$ cat src/rtl/l1_l2_arbiter_if.sv
// Bus bundle between the L1 requestors, the L1-to-L2 arbiter and the shared L2 request port.
// Channel c of every flattened *_ch bus occupies bits [c*W +: W].
interface l1_l2_arbiter_if #(
    parameter int unsigned NUM_CH  = 2,
    parameter int unsigned TAG_W   = 18,
    parameter int unsigned INDEX_W = 8,
    parameter int unsigned DATA_W  = 512
);

    // L1 side, one slot per channel
    logic [NUM_CH-1:0]         read_L1_L2_ch;
    logic [NUM_CH-1:0]         write_L1_L2_ch;
    logic [NUM_CH*TAG_W-1:0]   tag_L1_L2_ch;
    logic [NUM_CH*INDEX_W-1:0] index_L1_L2_ch;
    logic [NUM_CH*TAG_W-1:0]   write_tag_L1_L2_ch;
    logic [NUM_CH*INDEX_W-1:0] write_index_L1_L2_ch;
    logic [NUM_CH*DATA_W-1:0]  write_data_L1_L2_ch;
    logic [NUM_CH-1:0]         ready_L2_L1_ch;

    // Shared L2 side
    logic                      read_L1_L2;
    logic                      write_L1_L2;
    logic [TAG_W-1:0]          tag_L1_L2;
    logic [INDEX_W-1:0]        index_L1_L2;
    logic [TAG_W-1:0]          write_tag_L1_L2;
    logic [INDEX_W-1:0]        write_index_L1_L2;
    logic [DATA_W-1:0]         write_data_L1_L2;
    logic                      ready_L2_L1;

    // Arbiter view: consumes L1 requests, masters the L2 port
    modport master (
        input  read_L1_L2_ch,
        input  write_L1_L2_ch,
        input  tag_L1_L2_ch,
        input  index_L1_L2_ch,
        input  write_tag_L1_L2_ch,
        input  write_index_L1_L2_ch,
        input  write_data_L1_L2_ch,
        output ready_L2_L1_ch,
        output read_L1_L2,
        output write_L1_L2,
        output tag_L1_L2,
        output index_L1_L2,
        output write_tag_L1_L2,
        output write_index_L1_L2,
        output write_data_L1_L2,
        input  ready_L2_L1
    );

    // Environment view: L1 requestors plus L2
    modport slave (
        output read_L1_L2_ch,
        output write_L1_L2_ch,
        output tag_L1_L2_ch,
        output index_L1_L2_ch,
        output write_tag_L1_L2_ch,
        output write_index_L1_L2_ch,
        output write_data_L1_L2_ch,
        input  ready_L2_L1_ch,
        input  read_L1_L2,
        input  write_L1_L2,
        input  tag_L1_L2,
        input  index_L1_L2,
        input  write_tag_L1_L2,
        input  write_index_L1_L2,
        input  write_data_L1_L2,
        output ready_L2_L1
    );

endinterface

$ cat src/rtl/l1_l2_arbiter.sv
// N-channel round-robin arbiter from the L1 caches onto the single shared L2 request port.
// Optional ARB_WRITE_PRIORITY_EN: write-back requesters win arbitration over read-only ones.
module l1_l2_arbiter #(
    parameter int unsigned NUM_CH  = 2,
    parameter int unsigned TAG_W   = 18,
    parameter int unsigned INDEX_W = 8,
    parameter int unsigned DATA_W  = 512,
    parameter int unsigned CH_W    = $clog2(NUM_CH)
) (
    input  logic            clk,
    input  logic            nrst,
    l1_l2_arbiter_if.master bus,
    output logic [CH_W-1:0] grant,
    output logic            busy
);

    typedef enum logic [1:0] {
        IDLE = 2'd0,
        BUSY = 2'd1,
        DONE = 2'd2
    } state_t;

    state_t              state, state_d;
    logic [CH_W-1:0]     ptr, ptr_d;
    logic [CH_W-1:0]     grant_d;
    logic                busy_d;

    logic                read_d, write_d;
    logic [TAG_W-1:0]    tag_d, write_tag_d;
    logic [INDEX_W-1:0]  index_d, write_index_d;
    logic [DATA_W-1:0]   write_data_d;

    logic [NUM_CH-1:0]   req;
    logic [NUM_CH-1:0]   cand;
    logic [CH_W-1:0]     sel;
    logic                sel_valid;

    logic [TAG_W-1:0]    tag_arr         [NUM_CH];
    logic [INDEX_W-1:0]  index_arr       [NUM_CH];
    logic [TAG_W-1:0]    write_tag_arr   [NUM_CH];
    logic [INDEX_W-1:0]  write_index_arr [NUM_CH];
    logic [DATA_W-1:0]   write_data_arr  [NUM_CH];

    // (base + off) mod NUM_CH for base, off < NUM_CH; safe for non-power-of-two NUM_CH
    function automatic logic [CH_W-1:0] wrap_add(input logic [CH_W-1:0] base,
                                                 input int unsigned     off);
        int unsigned s;
        s = 32'(base) + off;
        if (s >= NUM_CH) begin
            s = s - NUM_CH;
        end
        return CH_W'(s);
    endfunction

    // Unpack the flattened channel buses
    for (genvar c = 0; c < NUM_CH; c++) begin : g_unpack
        assign tag_arr[c]         = bus.tag_L1_L2_ch[c*TAG_W +: TAG_W];
        assign index_arr[c]       = bus.index_L1_L2_ch[c*INDEX_W +: INDEX_W];
        assign write_tag_arr[c]   = bus.write_tag_L1_L2_ch[c*TAG_W +: TAG_W];
        assign write_index_arr[c] = bus.write_index_L1_L2_ch[c*INDEX_W +: INDEX_W];
        assign write_data_arr[c]  = bus.write_data_L1_L2_ch[c*DATA_W +: DATA_W];
    end

    assign req = bus.read_L1_L2_ch | bus.write_L1_L2_ch;

`ifdef ARB_WRITE_PRIORITY_EN
    // Pending dirty evictions shut read-only channels out of this round
    assign cand = (|bus.write_L1_L2_ch) ? bus.write_L1_L2_ch : req;
`else
    assign cand = req;
`endif

    // First candidate at or above ptr, wrapping
    always_comb begin
        sel       = '0;
        sel_valid = 1'b0;
        for (int unsigned i = 0; i < NUM_CH; i++) begin
            if (!sel_valid && cand[wrap_add(ptr, i)]) begin
                sel       = wrap_add(ptr, i);
                sel_valid = 1'b1;
            end
        end
    end

    // Next-state and next-output logic; everything holds unless changed below
    always_comb begin
        state_d       = state;
        ptr_d         = ptr;
        grant_d       = grant;
        read_d        = bus.read_L1_L2;
        write_d       = bus.write_L1_L2;
        tag_d         = bus.tag_L1_L2;
        index_d       = bus.index_L1_L2;
        write_tag_d   = bus.write_tag_L1_L2;
        write_index_d = bus.write_index_L1_L2;
        write_data_d  = bus.write_data_L1_L2;

        unique case (state)
            IDLE: begin
                if (sel_valid) begin
                    state_d       = BUSY;
                    grant_d       = sel;
                    read_d        = bus.read_L1_L2_ch[sel];
                    write_d       = bus.write_L1_L2_ch[sel];
                    tag_d         = tag_arr[sel];
                    index_d       = index_arr[sel];
                    write_tag_d   = write_tag_arr[sel];
                    write_index_d = write_index_arr[sel];
                    write_data_d  = write_data_arr[sel];
                end
            end
            BUSY: begin
                if (bus.ready_L2_L1) begin
                    state_d = DONE;
                    ptr_d   = wrap_add(grant, 1);
                    read_d  = 1'b0;
                    write_d = 1'b0;
                end
            end
            DONE: begin
                state_d = IDLE;
            end
            default: begin
                state_d = IDLE;
                read_d  = 1'b0;
                write_d = 1'b0;
            end
        endcase

        busy_d = (state_d == BUSY);
    end

    // Completion is forwarded only to the granted channel and only while BUSY
    always_comb begin
        bus.ready_L2_L1_ch = '0;
        if (state == BUSY && bus.ready_L2_L1) begin
            bus.ready_L2_L1_ch[grant] = 1'b1;
        end
    end

    always_ff @(posedge clk or negedge nrst) begin
        if (!nrst) begin
            state                 <= IDLE;
            ptr                   <= '0;
            grant                 <= '0;
            busy                  <= 1'b0;
            bus.read_L1_L2        <= 1'b0;
            bus.write_L1_L2       <= 1'b0;
            bus.tag_L1_L2         <= '0;
            bus.index_L1_L2       <= '0;
            bus.write_tag_L1_L2   <= '0;
            bus.write_index_L1_L2 <= '0;
            bus.write_data_L1_L2  <= '0;
        end else begin
            state                 <= state_d;
            ptr                   <= ptr_d;
            grant                 <= grant_d;
            busy                  <= busy_d;
            bus.read_L1_L2        <= read_d;
            bus.write_L1_L2       <= write_d;
            bus.tag_L1_L2         <= tag_d;
            bus.index_L1_L2       <= index_d;
            bus.write_tag_L1_L2   <= write_tag_d;
            bus.write_index_L1_L2 <= write_index_d;
            bus.write_data_L1_L2  <= write_data_d;
        end
    end

endmodule

$ cat src/flat_wrapper.sv
// flat-port wrapper written by rule: the top's interface ports become plain ports
module l1_l2_arbiter_flat 
#(
    parameter int unsigned NUM_CH  = 2,
    parameter int unsigned TAG_W   = 18,
    parameter int unsigned INDEX_W = 8,
    parameter int unsigned DATA_W  = 512,
    parameter int unsigned CH_W    = $clog2(NUM_CH)
)
  (clk, nrst, grant, busy, bus_read_L1_L2_ch, bus_write_L1_L2_ch, bus_tag_L1_L2_ch, bus_index_L1_L2_ch, bus_write_tag_L1_L2_ch, bus_write_index_L1_L2_ch, bus_write_data_L1_L2_ch, bus_ready_L2_L1_ch, bus_read_L1_L2, bus_write_L1_L2, bus_tag_L1_L2, bus_index_L1_L2, bus_write_tag_L1_L2, bus_write_index_L1_L2, bus_write_data_L1_L2, bus_ready_L2_L1);
  l1_l2_arbiter_if #(.NUM_CH(NUM_CH), .TAG_W(TAG_W), .INDEX_W(INDEX_W), .DATA_W(DATA_W)) bus_i ();
  input  logic clk;
  input  logic nrst;
  output logic [CH_W-1:0] grant;
  output logic busy;
  input wire logic [$bits(bus_i.read_L1_L2_ch)-1:0] bus_read_L1_L2_ch;
  input wire logic [$bits(bus_i.write_L1_L2_ch)-1:0] bus_write_L1_L2_ch;
  input wire logic [$bits(bus_i.tag_L1_L2_ch)-1:0] bus_tag_L1_L2_ch;
  input wire logic [$bits(bus_i.index_L1_L2_ch)-1:0] bus_index_L1_L2_ch;
  input wire logic [$bits(bus_i.write_tag_L1_L2_ch)-1:0] bus_write_tag_L1_L2_ch;
  input wire logic [$bits(bus_i.write_index_L1_L2_ch)-1:0] bus_write_index_L1_L2_ch;
  input wire logic [$bits(bus_i.write_data_L1_L2_ch)-1:0] bus_write_data_L1_L2_ch;
  output wire logic [$bits(bus_i.ready_L2_L1_ch)-1:0] bus_ready_L2_L1_ch;
  output wire logic [$bits(bus_i.read_L1_L2)-1:0] bus_read_L1_L2;
  output wire logic [$bits(bus_i.write_L1_L2)-1:0] bus_write_L1_L2;
  output wire logic [$bits(bus_i.tag_L1_L2)-1:0] bus_tag_L1_L2;
  output wire logic [$bits(bus_i.index_L1_L2)-1:0] bus_index_L1_L2;
  output wire logic [$bits(bus_i.write_tag_L1_L2)-1:0] bus_write_tag_L1_L2;
  output wire logic [$bits(bus_i.write_index_L1_L2)-1:0] bus_write_index_L1_L2;
  output wire logic [$bits(bus_i.write_data_L1_L2)-1:0] bus_write_data_L1_L2;
  input wire logic [$bits(bus_i.ready_L2_L1)-1:0] bus_ready_L2_L1;
  assign bus_i.read_L1_L2_ch = bus_read_L1_L2_ch;
  assign bus_i.write_L1_L2_ch = bus_write_L1_L2_ch;
  assign bus_i.tag_L1_L2_ch = bus_tag_L1_L2_ch;
  assign bus_i.index_L1_L2_ch = bus_index_L1_L2_ch;
  assign bus_i.write_tag_L1_L2_ch = bus_write_tag_L1_L2_ch;
  assign bus_i.write_index_L1_L2_ch = bus_write_index_L1_L2_ch;
  assign bus_i.write_data_L1_L2_ch = bus_write_data_L1_L2_ch;
  assign bus_ready_L2_L1_ch = bus_i.ready_L2_L1_ch;
  assign bus_read_L1_L2 = bus_i.read_L1_L2;
  assign bus_write_L1_L2 = bus_i.write_L1_L2;
  assign bus_tag_L1_L2 = bus_i.tag_L1_L2;
  assign bus_index_L1_L2 = bus_i.index_L1_L2;
  assign bus_write_tag_L1_L2 = bus_i.write_tag_L1_L2;
  assign bus_write_index_L1_L2 = bus_i.write_index_L1_L2;
  assign bus_write_data_L1_L2 = bus_i.write_data_L1_L2;
  assign bus_i.ready_L2_L1 = bus_ready_L2_L1;
  l1_l2_arbiter #(.NUM_CH(NUM_CH), .TAG_W(TAG_W), .INDEX_W(INDEX_W), .DATA_W(DATA_W), .CH_W(CH_W)) u_core (.clk(clk), .nrst(nrst), .bus(bus_i), .grant(grant), .busy(busy));
endmodule
$ cat config.mk
export PLATFORM = ihp-sg13g2
export DESIGN_NAME = l1_l2_arbiter_flat
export DESIGN_NICKNAME = d
export VERILOG_FILES = /design/src/rtl/l1_l2_arbiter_if.sv /design/src/rtl/l1_l2_arbiter.sv /design/src/flat_wrapper.sv
export SDC_FILE = /design/constraint.sdc
export NUM_CORES = 1
export LEC_CHECK = 0
export BUFFER_PORTS_ARGS = -buffer_cell sg13g2_buf_4
export CORE_AREA = 20 20 559 562
export DETAILED_ROUTE_END_ITERATION = 16
export DIE_AREA = 0 0 579 582
export PLACE_DENSITY = 0.35
export SLEW_MARGIN = 25
export SYNTH_ARGS = -nofsm -noshare
export SYNTH_HDL_FRONTEND = slang
export SYNTH_SLANG_ARGS = --single-unit
$ cat constraint.sdc
create_clock -name clk -period 2.95 [get_ports clk]
set_clock_uncertainty 0.1 [all_clocks]
set_input_delay 0.295 -clock clk [delete_from_list [all_inputs] [get_ports clk]]
set_output_delay 0.295 -clock clk [all_outputs]
set_load 0.05 [all_outputs]
**After elaboration in Yosys (flattened, before gate mapping)**

Cells that the tools add are included.

- RAM bits: 0
- Latch bits: 0
- Logic and storage cells: 82
- Register bits: 571
- Memory bits (read-only): 0
- Memories: 0

- Shift operators: 0
- Add/subtract/negate cells: 5
- Div/mod/pow operators: 0
- Multiply operators: 0
- Reductions and logical operators: 8
- Bitwise operators: 3
- $lt $le $gt $ge: 9
- Muxes and demuxes: 41
- Equal/unequal tests: 5

Operator list:

| cell | number |
|---|---|
| two-way mux 512 bit | 3 |
| two-way mux 18 bit | 6 |
| two-way mux 8 bit | 6 |
| two-way mux 1 bit | 19 |
| < comparator 1 x 2 -> 1 bit (second input constant) | 4 |
| greater-or-equal comparator 2 bit (second input constant) | 3 |
| two-way mux 2 bit | 3 |
| one-hot mux 1 bit (3 select lines) | 2 |
| adder 1 x 1 -> 2 bit (second input constant) | 2 |
| equality test 2 x 1 -> 1 bit (second input constant) | 2 |
| one-hot mux 2 bit (2 select lines) | 1 |
| AND reduction 2 bit | 2 |
| logical AND 1 bit | 3 |
| AND reduction 3 bit | 1 |
| subtractor 1 bit (second input constant) | 3 |
| equality test 2 bit (second input constant) | 1 |
| greater-or-equal comparator 1 x 2 -> 1 bit (second input constant) | 1 |
| logical NOT 2 bit | 1 |
| inequality test 2 x 1 -> 1 bit (second input constant) | 1 |
| inequality test 2 bit (second input constant) | 1 |
| NOT 1 -> 2 bit | 1 |
| OR 2 bit | 1 |
| demux 1 bit (select 1 bit) | 1 |
| greater-or-equal comparator 1 bit (second input constant) | 1 |
| 2 further kinds | 2 |

**Depth between registers and ports, before layout**

Gate-level depths: netlist of the first run.

- Depth in word-level cells: 12
- Depth in mapped cells: 9
- Depth with buffers taken out: 4

**Worst setup path before layout of the first run**

OpenSTA, ideal clock, no wires.

- Kind: register to register
- From: reg u_core.state[0]
- To: reg u_core.ptr
- Setup time: 122 ps
- Required time: 2728 ps
- Path buffers: 1
- Stages on the path, launching flop included: 5
- Arrival: 1248 ps
- Setup slack: 1480 ps
- Period minus slack after synthesis: 1470 ps
- Cell sequence: dfrbpq_1 -> buf_2 -> nand2_1 -> nor3_1 -> or2_1

- Longest elaborated chain between the ends: 2

RTL lines:

| item | line | source |
|---|---|---|
| start, declared | l1_l2_arbiter.sv:23 | `state_t state, state_d;` |
| start signal, assigned | l1_l2_arbiter.sv:155 | `state <= state_d;` |
| equality test 2 x 1 -> 1 bit | l1_l2_arbiter.sv:98 | `unique case (state)` |
| AND reduction 2 bit (no source line) | n/a |  |
| end signal, assigned | l1_l2_arbiter.sv:156 | `ptr <= ptr_d;` |
| end, declared | l1_l2_arbiter.sv:24 | `logic [CH_W-1:0] ptr, ptr_d;` |

No other way between the ends.
A chain may end at the register's enable or synchronous reset.

**Worst setup path after layout of the first run**

- From: in bus_read_L1_L2_ch[1]
- To: reg, netlist name u_core.bus.write_data_L1_L2[352]

- Longest elaborated chain between the ends: 11
- Elaborated cells between the ends (all ways): 16
- Those cells by class: mux (11); bitwise (2); reduce/logical (3)

RTL lines:

| item | line | source |
|---|---|---|
| start, declared | flat_wrapper.sv:16 | `input wire logic [$bits(bus_i.read_L1_L2_ch)-1:0] bus_read_L1_L2_ch;` |
| OR 2 bit * | l1_l2_arbiter.sv:64 | `assign req = bus.read_L1_L2_ch \| bus.write_L1_L2_ch;` |
| two-way mux 1 bit (implied by the code) (2 in a row) | l1_l2_arbiter.sv:78 | `if (!sel_valid && cand[wrap_add(ptr, i)]) begin` |
| two-way mux 1 bit | l1_l2_arbiter.sv:78 |  |
| logical NOT 1 bit | l1_l2_arbiter.sv:78 |  |
| logical AND 1 bit | l1_l2_arbiter.sv:78 |  |
| two-way mux 1 bit | l1_l2_arbiter.sv:78 |  |
| NOT 1 -> 2 bit (implied by the code) | l1_l2_arbiter.sv:109 | `write_data_d = write_data_arr[sel];` |
| two-way mux 512 bit (implied by the code) (3 in a row) | l1_l2_arbiter.sv:109 |  |

Mark *: on every way between the ends. The rest lies on a longest branch, timed or not. The select of a mux whose other input is x is not followed.

==> run metrics, run 1 <==
part of the total power dissipated in sequential elements=a little over a third; clock insertion delay at the later pin of the skew report=approximately 0.36 ns; net load switching power=17.59 mW; clock share of power=15.7%; failing checks=max-fanout violations; internal portion of total power=between 30 and 40 mW; wire length per cell after detailed routing=a little under 50 um; maximum clock rate=389.8 MHz; setup slack after layout=~0.38 ns; cells on worst reg2reg path=10; net switching share of the total power=between 30% and 40%; area grow syn2layout=89.42%; Hold Violations, Final=0; number of maximum-capacitance constraint violations=0; endpoint of the worst hold path=u_core.bus.write_data_L1_L2[451]; outcome=finished with violations; relative contribution of combinational cells to total power=49.3%; Mapped Nets=around 4.3k; endpoint arrival time on the critical path=between 2 and 3 ns; endpoint type of the worst setup path=flip-flop; post-synthesis cell type count=21; total power density per cell area=492.5 nW/um2; Floorplan Core Area=approximately 290000 um2; placer congestion estimate=around 0.68; share of final-layout standard cells stronger than drive strength 1=about 31%; Total Neg Setup Slack=0 ns; quantity of I/O buffers inserted on ports=1704; Hold Startpoint=bus_write_data_L1_L2_ch[963]; origin of the critical flop-to-flop path=u_core.ptr; starting utilization of the core area=approximately 18%; CTS tree=built; data required time of the worst path=approximately 3.1 ns; most frequent cells in the layout=sg13g2_buf_4, sg13g2_dlygate4sd3_1, sg13g2_dfrbpq_1; area enclosed by the die boundary=around 340000 um2; synthesized instance count=3118; Resized Gates After CTS=0; Site Rows=142; Clock Root Buffer=sg13g2_buf_16; synthesized area per cell=between 15 and 20 um2; relative max-transition margin=about three quarters; first-pass iteration count of the detailed router=5; wire length of the first global-routing pass=a little under 400000 um; post-route cell area=slightly below 100000 um2; Worst-path clk slew=about 0.03 ns; n_taps=0; remaining design rule violation count=0; H-tree level count=4; Fillers=19.10k; total congestion overflow=0; mapped cell area=roughly 52000 um2; min-delay worst type=in -> reg; Place WS=between 0.7 and 0.8 ns; total global routing track utilization=between 10% and 20%; setup repair after global routing missed its margin=false; number of max-fanout violations in the final report=1; IO Count=about 1.7k; count of cells along the worst hold path=3; # clock sinks=570; final number of max-transition violations=0; commonest non-fill, non-tap cell in the layout=sg13g2_buf_4; path type of the worst setup path=in -> reg; min Tclk post-route=approximately 2.6 ns; via count=around 35k; portion of the clock cycle consumed by the worst path in the final layout=between 80% and 90%; initial antenna violation count=10; fraction of the yosys area taken by sequential cells=53.94%; Worst VDD drop=about 12000 uV; leakage=approximately 13000 nW; peak fanout along the critical path=8; Antenna Nets Post-Route=0; pin count of the biggest net entering global routing=17; total wire length after detailed routing=just over 300000 um; net count reported at finish=7396; count of endpoints failing setup in the final report=0; Chip Height=about 580 um; Final HPWL DP=261600 um; post-layout util=between 30% and 40%; die outline width=between 500 and 600 um; setup slack of the most critical reg-to-reg path=approximately 0.44 ns; Yosys top cell area share=between 50% and 60%; r2r endpoint=u_core.bus.write_data_L1_L2[352]; Yosys top cell by area=sg13g2_dfrbpq_1; standard cell area after detailed placement=about 76000 um2; kind of start point of the critical path=primary input; ratio of routed vias to standard cells=5.615; most area-consuming cells after synthesis=sg13g2_dfrbpq_1, sg13g2_a22oi_1, sg13g2_a21oi_1; via count of the first global-routing pass=around 38k; number of buffers added by the clock tree synthesis step=89; maximum buffer depth of the clock tree=3; slew of the pin with the lowest slew margin=roughly 0.6 ns; FF+latch count, synth=between 500 and 600; synth warn=1; first-iteration detailed-routing DRC count=2016
Yosys cell counts:
master,number
sg13g2_inv_1,567
sg13g2_nor2_1,4
sg13g2_a21o_1,1
sg13g2_dfrbpq_1,570
sg13g2_nand2_1,568
sg13g2_nand2b_1,5
sg13g2_nor2b_1,2
sg13g2_buf_2,59
sg13g2_nor4_2,1
sg13g2_and2_1,1
sg13g2_nand2b_2,1
sg13g2_a221oi_1,1
sg13g2_buf_8,128
sg13g2_a21oi_1,528
sg13g2_or2_1,2
sg13g2_a22oi_1,564
sg13g2_a21oi_2,40
sg13g2_nor3_1,1
sg13g2_o21ai_1,5
sg13g2_buf_16,11
sg13g2_buf_4,59
power by group through the flow:
stage	clock (mW)	combinational (mW)	sequential (mW)
final	7.61	23.8	16.9
after global routing	7.99	25.2	17.2
after CTS	7.67	23.7	16.9
after detailed placement	0	19.4	16.9
after global placement	0	19.4	16.9
after floorplan	0	5.06	22.6
timing repair:
item                      4_1_cts  5_1_grt
hold buffers                 1036       55
hold endpoints to repair      567       36
setup buffers                   0        0
sequential cells by signal, indices dropped and copies added, names as in the netlist:
signal                        count
u_core.bus.write_data_L1_L2     512
u_core.ptr                        1
u_core.bus.write_index_L1_L2      8
u_core.bus.write_L1_L2            1
u_core.bus.read_L1_L2             1
u_core.grant                      1
u_core.state                      2
u_core.bus.write_tag_L1_L2       18
u_core.bus.index_L1_L2            8
u_core.bus.tag_L1_L2             18
through the flow:
step,cells,hold slack (ns),power [mW]
finish,6269,0.1077,48.32
global route,6269,0.0008902,50.34
global placement,5077,0.1873,36.35
detailed placement,5079,0.1896,36.28
floorplan,3118,0.2264,27.67
CTS,6213,-0.1036,48.21
worst max-delay path, cell delays in order:
cell and delay [ns]:
sg13g2_dlygate4sd3_1 0.37, sg13g2_buf_4 0.11, sg13g2_nor2_1 0.06, sg13g2_a21oi_1 0.33, sg13g2_buf_8 0.20, sg13g2_buf_1 0.20, sg13g2_buf_1 0.18, sg13g2_buf_1 0.17
sg13g2_buf_1 0.19, sg13g2_a21oi_1 0.13, sg13g2_a22oi_1 0.08, sg13g2_dlygate4sd3_1 0.38
cell type report:
cell class | instances | area [um2] | area share [%]
flip-flops and latches | 570 | 27920 | 28.46
inverters | 567 | 3086 | 3.146
clock buffers | 98 | 4445 | 4.531
multi-input cells | 1724 | 15870 | 16.18
repair buffers | 3309 | 46770 | 47.68
diodes | 1 | 5.443 | 0.005548
metal layers:
| layer | wire length [um] | track usage [%] |
|---|---|---|
| Metal2 | 152100 | 25.73 |
| Metal3 | 142200 | 18.92 |
| Metal4 | 6945 | 0.2514 |
| Metal5 | 867 | 0.1114 |
worst max path at each step:
stage               slack, ns                                to  depth (start not counted)                  start
floorplan                1.48                        u_core.ptr                          4        u_core.state[0]
global placement         0.71  u_core.bus.write_data_L1_L2[401]                          9  bus_write_L1_L2_ch[0]
detailed placement       0.73  u_core.bus.write_data_L1_L2[384]                          9  bus_write_L1_L2_ch[0]
CTS                      0.39  u_core.bus.write_data_L1_L2[372]                          9             u_core.ptr
global route             0.22  u_core.bus.write_data_L1_L2[388]                          9             u_core.ptr
finish                   0.38  u_core.bus.write_data_L1_L2[352]                         12   bus_read_L1_L2_ch[1]
cell families (layout without fill, tap and decap cells):
group                  after synthesis  count (layout)  synth area share (%)
DFF                                570             570                 53.94
and+or+nand+nor                    585             585                 8.282
AOI/OAI and AO/OA                 1139            1139                 22.33
other                                0               1                     0
buffers and inverters              824            3974                 15.45
(Power assumes the default switching activity.)
==> run 2: changes to the inputs <==
CELL_PAD_IN_SITES_DETAIL_PLACEMENT = 0   (was default)
CELL_PAD_IN_SITES_GLOBAL_PLACEMENT = 2   (was default)
CORE_AREA = 20 20 564 567   (was 20 20 559 562)
DIE_AREA = 0 0 584 587   (was 0 0 579 582)
PLACE_DENSITY = 0.52   (was 0.35)
==> run metrics, run 2 (same netlist as run 1, synthesis figures left out) <==
leakage=13290 nW (+3.5%); biggest regs=u_core.bus.write_data_L1_L2 x512, u_core.bus.tag_L1_L2 x18, u_core.bus.write_tag_L1_L2 x18; via count of the first global-routing pass=38.38k (+0.49%); slew of the pin with the lowest slew margin=0.3347 ns (-0.2623 ns); starting utilization of the core area=17.50% (-0.42 points); Clock Root Buffer=sg13g2_buf_16; min Tclk post-route=2.446 ns (-0.1192 ns); count of endpoints failing setup in the final report=0 (unchanged); IO Count=1705 (unchanged); maximum buffer depth of the clock tree=3 (unchanged); first-pass iteration count of the detailed router=5 (unchanged); wire length per cell after detailed routing=48.35 um (+0.31%); peak fanout along the critical path=8 (unchanged); routed wl Metal3=141500 um (-0.48%); total congestion overflow=0 (unchanged); total wire length after detailed routing=303000 um (+0.28%); Final HPWL DP=261800 um (about the same); quantity of I/O buffers inserted on ports=1704 (unchanged); placer congestion estimate=0.6983 (+3.3%); number of max-fanout violations in the final report=1 (unchanged); Antenna Nets Post-Route=0 (unchanged); Chip Height=587 um (+0.86%); remaining design rule violation count=0 (unchanged); n_taps=0 (unchanged); wire length of the first global-routing pass=396600 um (+1.2%); failing checks=max-fanout violations; Largest register FFs=512 (unchanged); first-iteration detailed-routing DRC count=2021 (+0.25%); setup slack after layout=0.5039 ns (+0.1192 ns); min-delay worst type=in -> reg; final number of max-transition violations=0 (unchanged); setup slack of the most critical reg-to-reg path=0.73 ns (+0.29 ns); Hold Violations, Final=0 (unchanged); wire length on Metal2=154700 um (+1.7%); most frequent cells in the layout=sg13g2_buf_4, sg13g2_dlygate4sd3_1, sg13g2_dfrbpq_1; setup repair after global routing missed its margin=false; via count=35.01k (-0.54%); outcome=finished with violations; area grow syn2layout=89.04%; net count reported at finish=7395 (-0.014%); number of maximum-capacitance constraint violations=0 (unchanged); data required time of the worst path=3.09 ns (about the same); standard cell area after detailed placement=75780 um2 (about the same); Worst VDD drop=17190 uV (+46%); Place WS=0.9012 ns (+0.1674 ns); total Metal4 wirelength after detailed routing=6311 um (-9.1%); total power density per cell area=493.2 nW/um2 (+0.14%); ANT cells=0 (-1); H-tree level count=4 (unchanged); register with the most flip-flops=u_core.bus.write_data_L1_L2; pin count of the biggest net entering global routing=17 (unchanged); share of final-layout standard cells stronger than drive strength 1=30.25% (-0.33 points); die outline width=584 um (+0.86%); path type of the worst setup path=in -> reg; portion of the clock cycle consumed by the worst path in the final layout=82.92% (-4.0 points); CTS tree=built; initial antenna violation count=3 (-7); Total Neg Setup Slack=0 ns (unchanged); endpoint type of the worst setup path=flip-flop; post-CTS setup-driven buffer insertion count=0 (unchanged); area enclosed by the die boundary=342800 um2 (+1.7%); number of buffers added by the clock tree synthesis step=89 (unchanged); post-route cell area=97910 um2 (-0.20%); Floorplan Core Area=296000 um2 (+2.4%); maximum clock rate=408.8 MHz (+4.9%); endpoint arrival time on the critical path=2.58 ns (-0.12 ns); clock insertion delay at the later pin of the skew report=0.36 ns (about the same); Worst-path clk slew=0.03 ns (about the same); # clock sinks=570 (unchanged); kind of start point of the critical path=primary input; ratio of routed vias to standard cells=5.586 (-0.51%); Site Rows=144 (+1.4%); commonest non-fill, non-tap cell in the layout=sg13g2_buf_4; count of cells along the worst hold path=3 (unchanged); relative max-transition margin=86.65% (+10 points); cells on worst reg2reg path=10 (unchanged); total global routing track utilization=11.04% (-0.063 points)
## run 2: cell count changes in the layout (fill, tap and decap cells not counted)
cell / change
sg13g2_buf_1: +28
sg13g2_buf_2: -16
sg13g2_dlygate4sd3_1: -8
sg13g2_buf_8: -5
sg13g2_antennanp: -1
## run 2: critical path: stages
cell	delay [ns]
sg13g2_dlygate4sd3_1	0.39
sg13g2_buf_4	0.11
sg13g2_nor4_2	0.19
sg13g2_nand2b_2	0.27
sg13g2_buf_16	0.15
sg13g2_buf_8	0.09
sg13g2_buf_1	0.14
sg13g2_buf_1	0.18
sg13g2_buf_1	0.19
sg13g2_a21oi_1	0.06
sg13g2_a22oi_1	0.09
sg13g2_dlygate4sd3_1	0.40
## run 2: timing repair
item                        CTS  global route
hold endpoints to repair    569            25
hold buffers               1038            45
resized for setup             0             0
setup endpoints to repair     0             0
## run 2: layout make-up
class | instances | area (um2)
clock buffers | 98 | 4445
fillers | 19640 | 198100
inverters | 567 | 3086
multi-input cells | 1724 | 15870
flip-flops and latches | 570 | 27920
repair buffers | 3308 | 46580
## run 2: metal layers
| layer | GRT usage [%] | part of all wire (%) | vias up |
|---|---|---|---|
| Metal3 | 18.73 | 47 | 591 |
| Metal2 | 25.73 | 51 | 17160 |
| Metal5 | 0.05270 | 0.15 | - |
| Metal4 | 0.2847 | 2.1 | 28 |
| Metal1 | - | - | 17230 |
## run 2: through the flow
stage	cells	hold WS [ns]	util, %	power, mW
after floorplan	3118	0.2264	-	27.67
after global placement	5086	0.1867	25.60	36.29
after detailed placement	5086	0.1897	25.60	36.25
after CTS	6222	-0.1006	32.83	48.20
after global routing	6267	0.0009220	33.07	50.32
final	6267	0.1081	33.07	48.29
## run 2: power breakdown
group | switching [mW] | internal, mW
combinational | 13.3 | 10.4
clock | 2.76 | 4.83
sequential | 1.54 | 15.4
## run 2: path summary, 6_finish.rpt
| kind | from | end |
|---|---|---|
| worst max-delay path | bus_write_L1_L2_ch[1] | u_core.bus.write_data_L1_L2[20] |
| worst min-delay path | bus_write_data_L1_L2_ch[995] | u_core.bus.write_data_L1_L2[483] |
| worst max register to register | u_core.state[0] | u_core.bus.write_data_L1_L2[20] |
| worst min register to register | u_core.bus.write_data_L1_L2[463] | u_core.bus.write_data_L1_L2[463] |
| max in group asynchronous | nrst | u_core.bus.write_data_L1_L2[97] |
| min in group asynchronous | nrst | u_core.bus.write_data_L1_L2[465] |
==> run 3: changes to the inputs <==
CORE_AREA = 20 20 565 568   (was 20 20 564 567)
DIE_AREA = 0 0 585 588   (was 0 0 584 587)
PLACE_DENSITY = 0.54   (was 0.52)
clock period = 1.95 ns   (was 2.95 ns; I/O delays follow)
==> run metrics, run 3 (same netlist as run 1, synthesis figures left out) <==
IO Count=1705 (unchanged); area enclosed by the die boundary=344000 um2 (+0.34%); wire length per cell after detailed routing=47.94 um (-0.85%); via count of the first global-routing pass=38.50k (+0.31%); leakage=13240 nW (-0.40%); total global routing track utilization=11.03% (-0.013 points); commonest non-fill, non-tap cell in the layout=sg13g2_buf_4; total power density per cell area=731.8 nW/um2 (+48%); Final HPWL DP=264000 um (+0.86%); # clock sinks=570 (unchanged); placer congestion estimate=0.6825 (-2.3%); launching instance or port of the critical path=bus_read_L1_L2_ch[1]; n_taps=0 (unchanged); die outline width=585 um (+0.17%); Fin Hold WS=0.07198 ns (-0.03612 ns); setup repair after global routing missed its margin=true; H-tree level count=4 (unchanged); starting utilization of the core area=17.46% (-0.031 points); Clock Root Buffer=sg13g2_buf_16; Largest register FFs=512 (unchanged); Total Neg Setup Slack=-1.969 ns (-1.969 ns); quantity of I/O buffers inserted on ports=1704 (unchanged); min-delay worst type=in -> reg; failing checks=max-fanout violations, negative setup slack; biggest regs=u_core.bus.write_data_L1_L2 x512, u_core.bus.tag_L1_L2 x18, u_core.bus.write_tag_L1_L2 x18; data required time of the worst path=2.09 ns (-1.00 ns); final number of max-transition violations=0 (unchanged); Chip Height=588 um (+0.17%); Hold Violations, Final=0 (unchanged); Worst-path clk slew=0.03 ns (about the same); portion of the clock cycle consumed by the worst path in the final layout=103.7%; maximum clock rate=494.4 MHz; peak fanout along the critical path=7 (-1); kind of start point of the critical path=primary input; cells on worst reg2reg path=9 (-1); post-layout util=33.70% (+0.63 points); total wire length after detailed routing=305400 um (+0.80%); share of final-layout standard cells stronger than drive strength 1=32.35% (+2.1 points); most frequent cells in the layout=sg13g2_buf_4, sg13g2_dlygate4sd3_1, sg13g2_dfrbpq_1; Worst VDD drop=27190 uV (+58%); count of endpoints failing setup in the final report=93 (+93); area grow syn2layout=92.98%; Antenna Nets Post-Route=0 (unchanged); number of max-fanout violations in the final report=1 (unchanged); Fillers=19.58k (-0.31%); Site Rows=144 (unchanged); outcome=finished with violations; first-pass iteration count of the detailed router=5 (unchanged); ratio of routed vias to standard cells=5.625 (+0.69%); r2r endpoint=u_core.bus.write_data_L1_L2[367]; grt Metal2 use=25.92% (+0.19 points); endpoint arrival time on the critical path=2.16 ns (-0.42 ns); relative max-transition margin=87.13% (+0.47 points); initial antenna violation count=1 (-2); CTS tree=built; clock insertion delay at the later pin of the skew report=0.36 ns (about the same); Floorplan Core Area=296500 um2 (+0.18%); pin count of the biggest net entering global routing=17 (unchanged); remaining design rule violation count=0 (unchanged); origin of the critical flop-to-flop path=u_core.ptr; first-iteration detailed-routing DRC count=2207 (+9.2%); slew of the pin with the lowest slew margin=0.3228 ns (-0.01189 ns); Metal3 track utilization from global routing=18.60% (-0.13 points); total congestion overflow=0 (unchanged); min Tclk post-route=just over 2 ns; via count=35.83k (+2.4%); wire length of the first global-routing pass=397100 um (+0.14%); setup slack after layout=-0.07251 ns (-0.5764 ns); maximum buffer depth of the clock tree=3 (unchanged); setup slack of the most critical reg-to-reg path=0.11 ns (-0.62 ns); GR Util Metal4=0.2501% (-0.035 points); path type of the worst setup path=in -> reg; number of maximum-capacitance constraint violations=0 (unchanged); critical path capture point=u_core.bus.write_data_L1_L2[367]; number of buffers added by the clock tree synthesis step=89 (unchanged); gr busiest metal=Metal2; net count reported at finish=7497 (+1.4%); register with the most flip-flops=u_core.bus.write_data_L1_L2; endpoint type of the worst setup path=flip-flop
-- run 3: cell types whose count changed in the layout (fill, tap and decap cells not counted), sizes merged --
cell	change
buf	+54
antennanp	+1
inv	+1
dlygate4sd3	+48
-- run 3: stage by stage --
stage,worst slack (ns),power [mW],cell area (um2),instances
2_1_floorplan,0.4804,41.85,51790,3118
3_3_place_gp,0.2210,55.28,76780,5137
3_5_place_dp,0.1383,55.28,76790,5138
4_1_cts,0.005073,72.84,98360,6285
5_1_grt,-0.03515,76.01,99940,6370
6_report,-0.07251,73.14,99950,6371
-- run 3: repair_timing --
action	CTS	global route
setup endpoints to repair	0	352
hold buffers	1048	83
hold endpoints to repair	574	83
resized for setup	0	73
setup buffers	0	2
-- run 3: layer usage --
metal	wire (um)	share of wire, %	vias up
Metal3	141900	46	654
Metal4	6656	2.2	11
Metal1	-	-	17440
Metal5	138	0.045	-
Metal2	156700	51	17730
-- run 3: power breakdown --
group / internal, mW / switching (mW) / total (mW)
clock: 7.30 / 4.17 / 11.5
sequential: 23.3 / 2.30 / 25.6
combinational: 15.7 / 20.4 / 36.1
total: 46.3 / 26.8 / 73.1
-- run 3: critical path, stage by stage --
cell and delay (ns):
sg13g2_buf_4 0.06, sg13g2_dlygate4sd3_1 0.38, sg13g2_nor4_2 0.19, sg13g2_nand2b_2 0.14
sg13g2_buf_2 0.10, sg13g2_buf_4 0.13, sg13g2_buf_2 0.12, sg13g2_buf_2 0.13
sg13g2_buf_1 0.15, sg13g2_a21oi_1 0.06, sg13g2_a22oi_1 0.10, sg13g2_dlygate4sd3_1 0.40
-- run 3: layout make-up --
class / count / area (um2) / share of cell area [%]
timing repair buffer: 3410 / 48590 / 48.61
sequential: 570 / 27930 / 27.94
multi-input combinational: 1724 / 15890 / 15.90
clock buffer: 98 / 4445 / 4.448
inverter: 567 / 3086 / 3.088
clock inverter: 1 / 5.443 / 0.005446
antenna: 1 / 5.443 / 0.005446
-- run 3: worst min-delay path by stage --
stage	startpoint	endpoint	slack, ns	cells after the start
finish	bus_write_data_L1_L2_ch[648]	u_core.bus.write_data_L1_L2[136]	0.07	3
global route	bus_write_data_L1_L2_ch[648]	u_core.bus.write_data_L1_L2[136]	0.003	3
CTS	bus_write_data_L1_L2_ch[591]	u_core.bus.write_data_L1_L2[79]	-0.21	3
detailed placement	u_core.bus.write_data_L1_L2[220]	u_core.bus.write_data_L1_L2[220]	0.19	2
global placement	u_core.bus.write_data_L1_L2[502]	u_core.bus.write_data_L1_L2[502]	0.19	2
floorplan	nrst	u_core.bus.index_L1_L2[0]	0.19	0
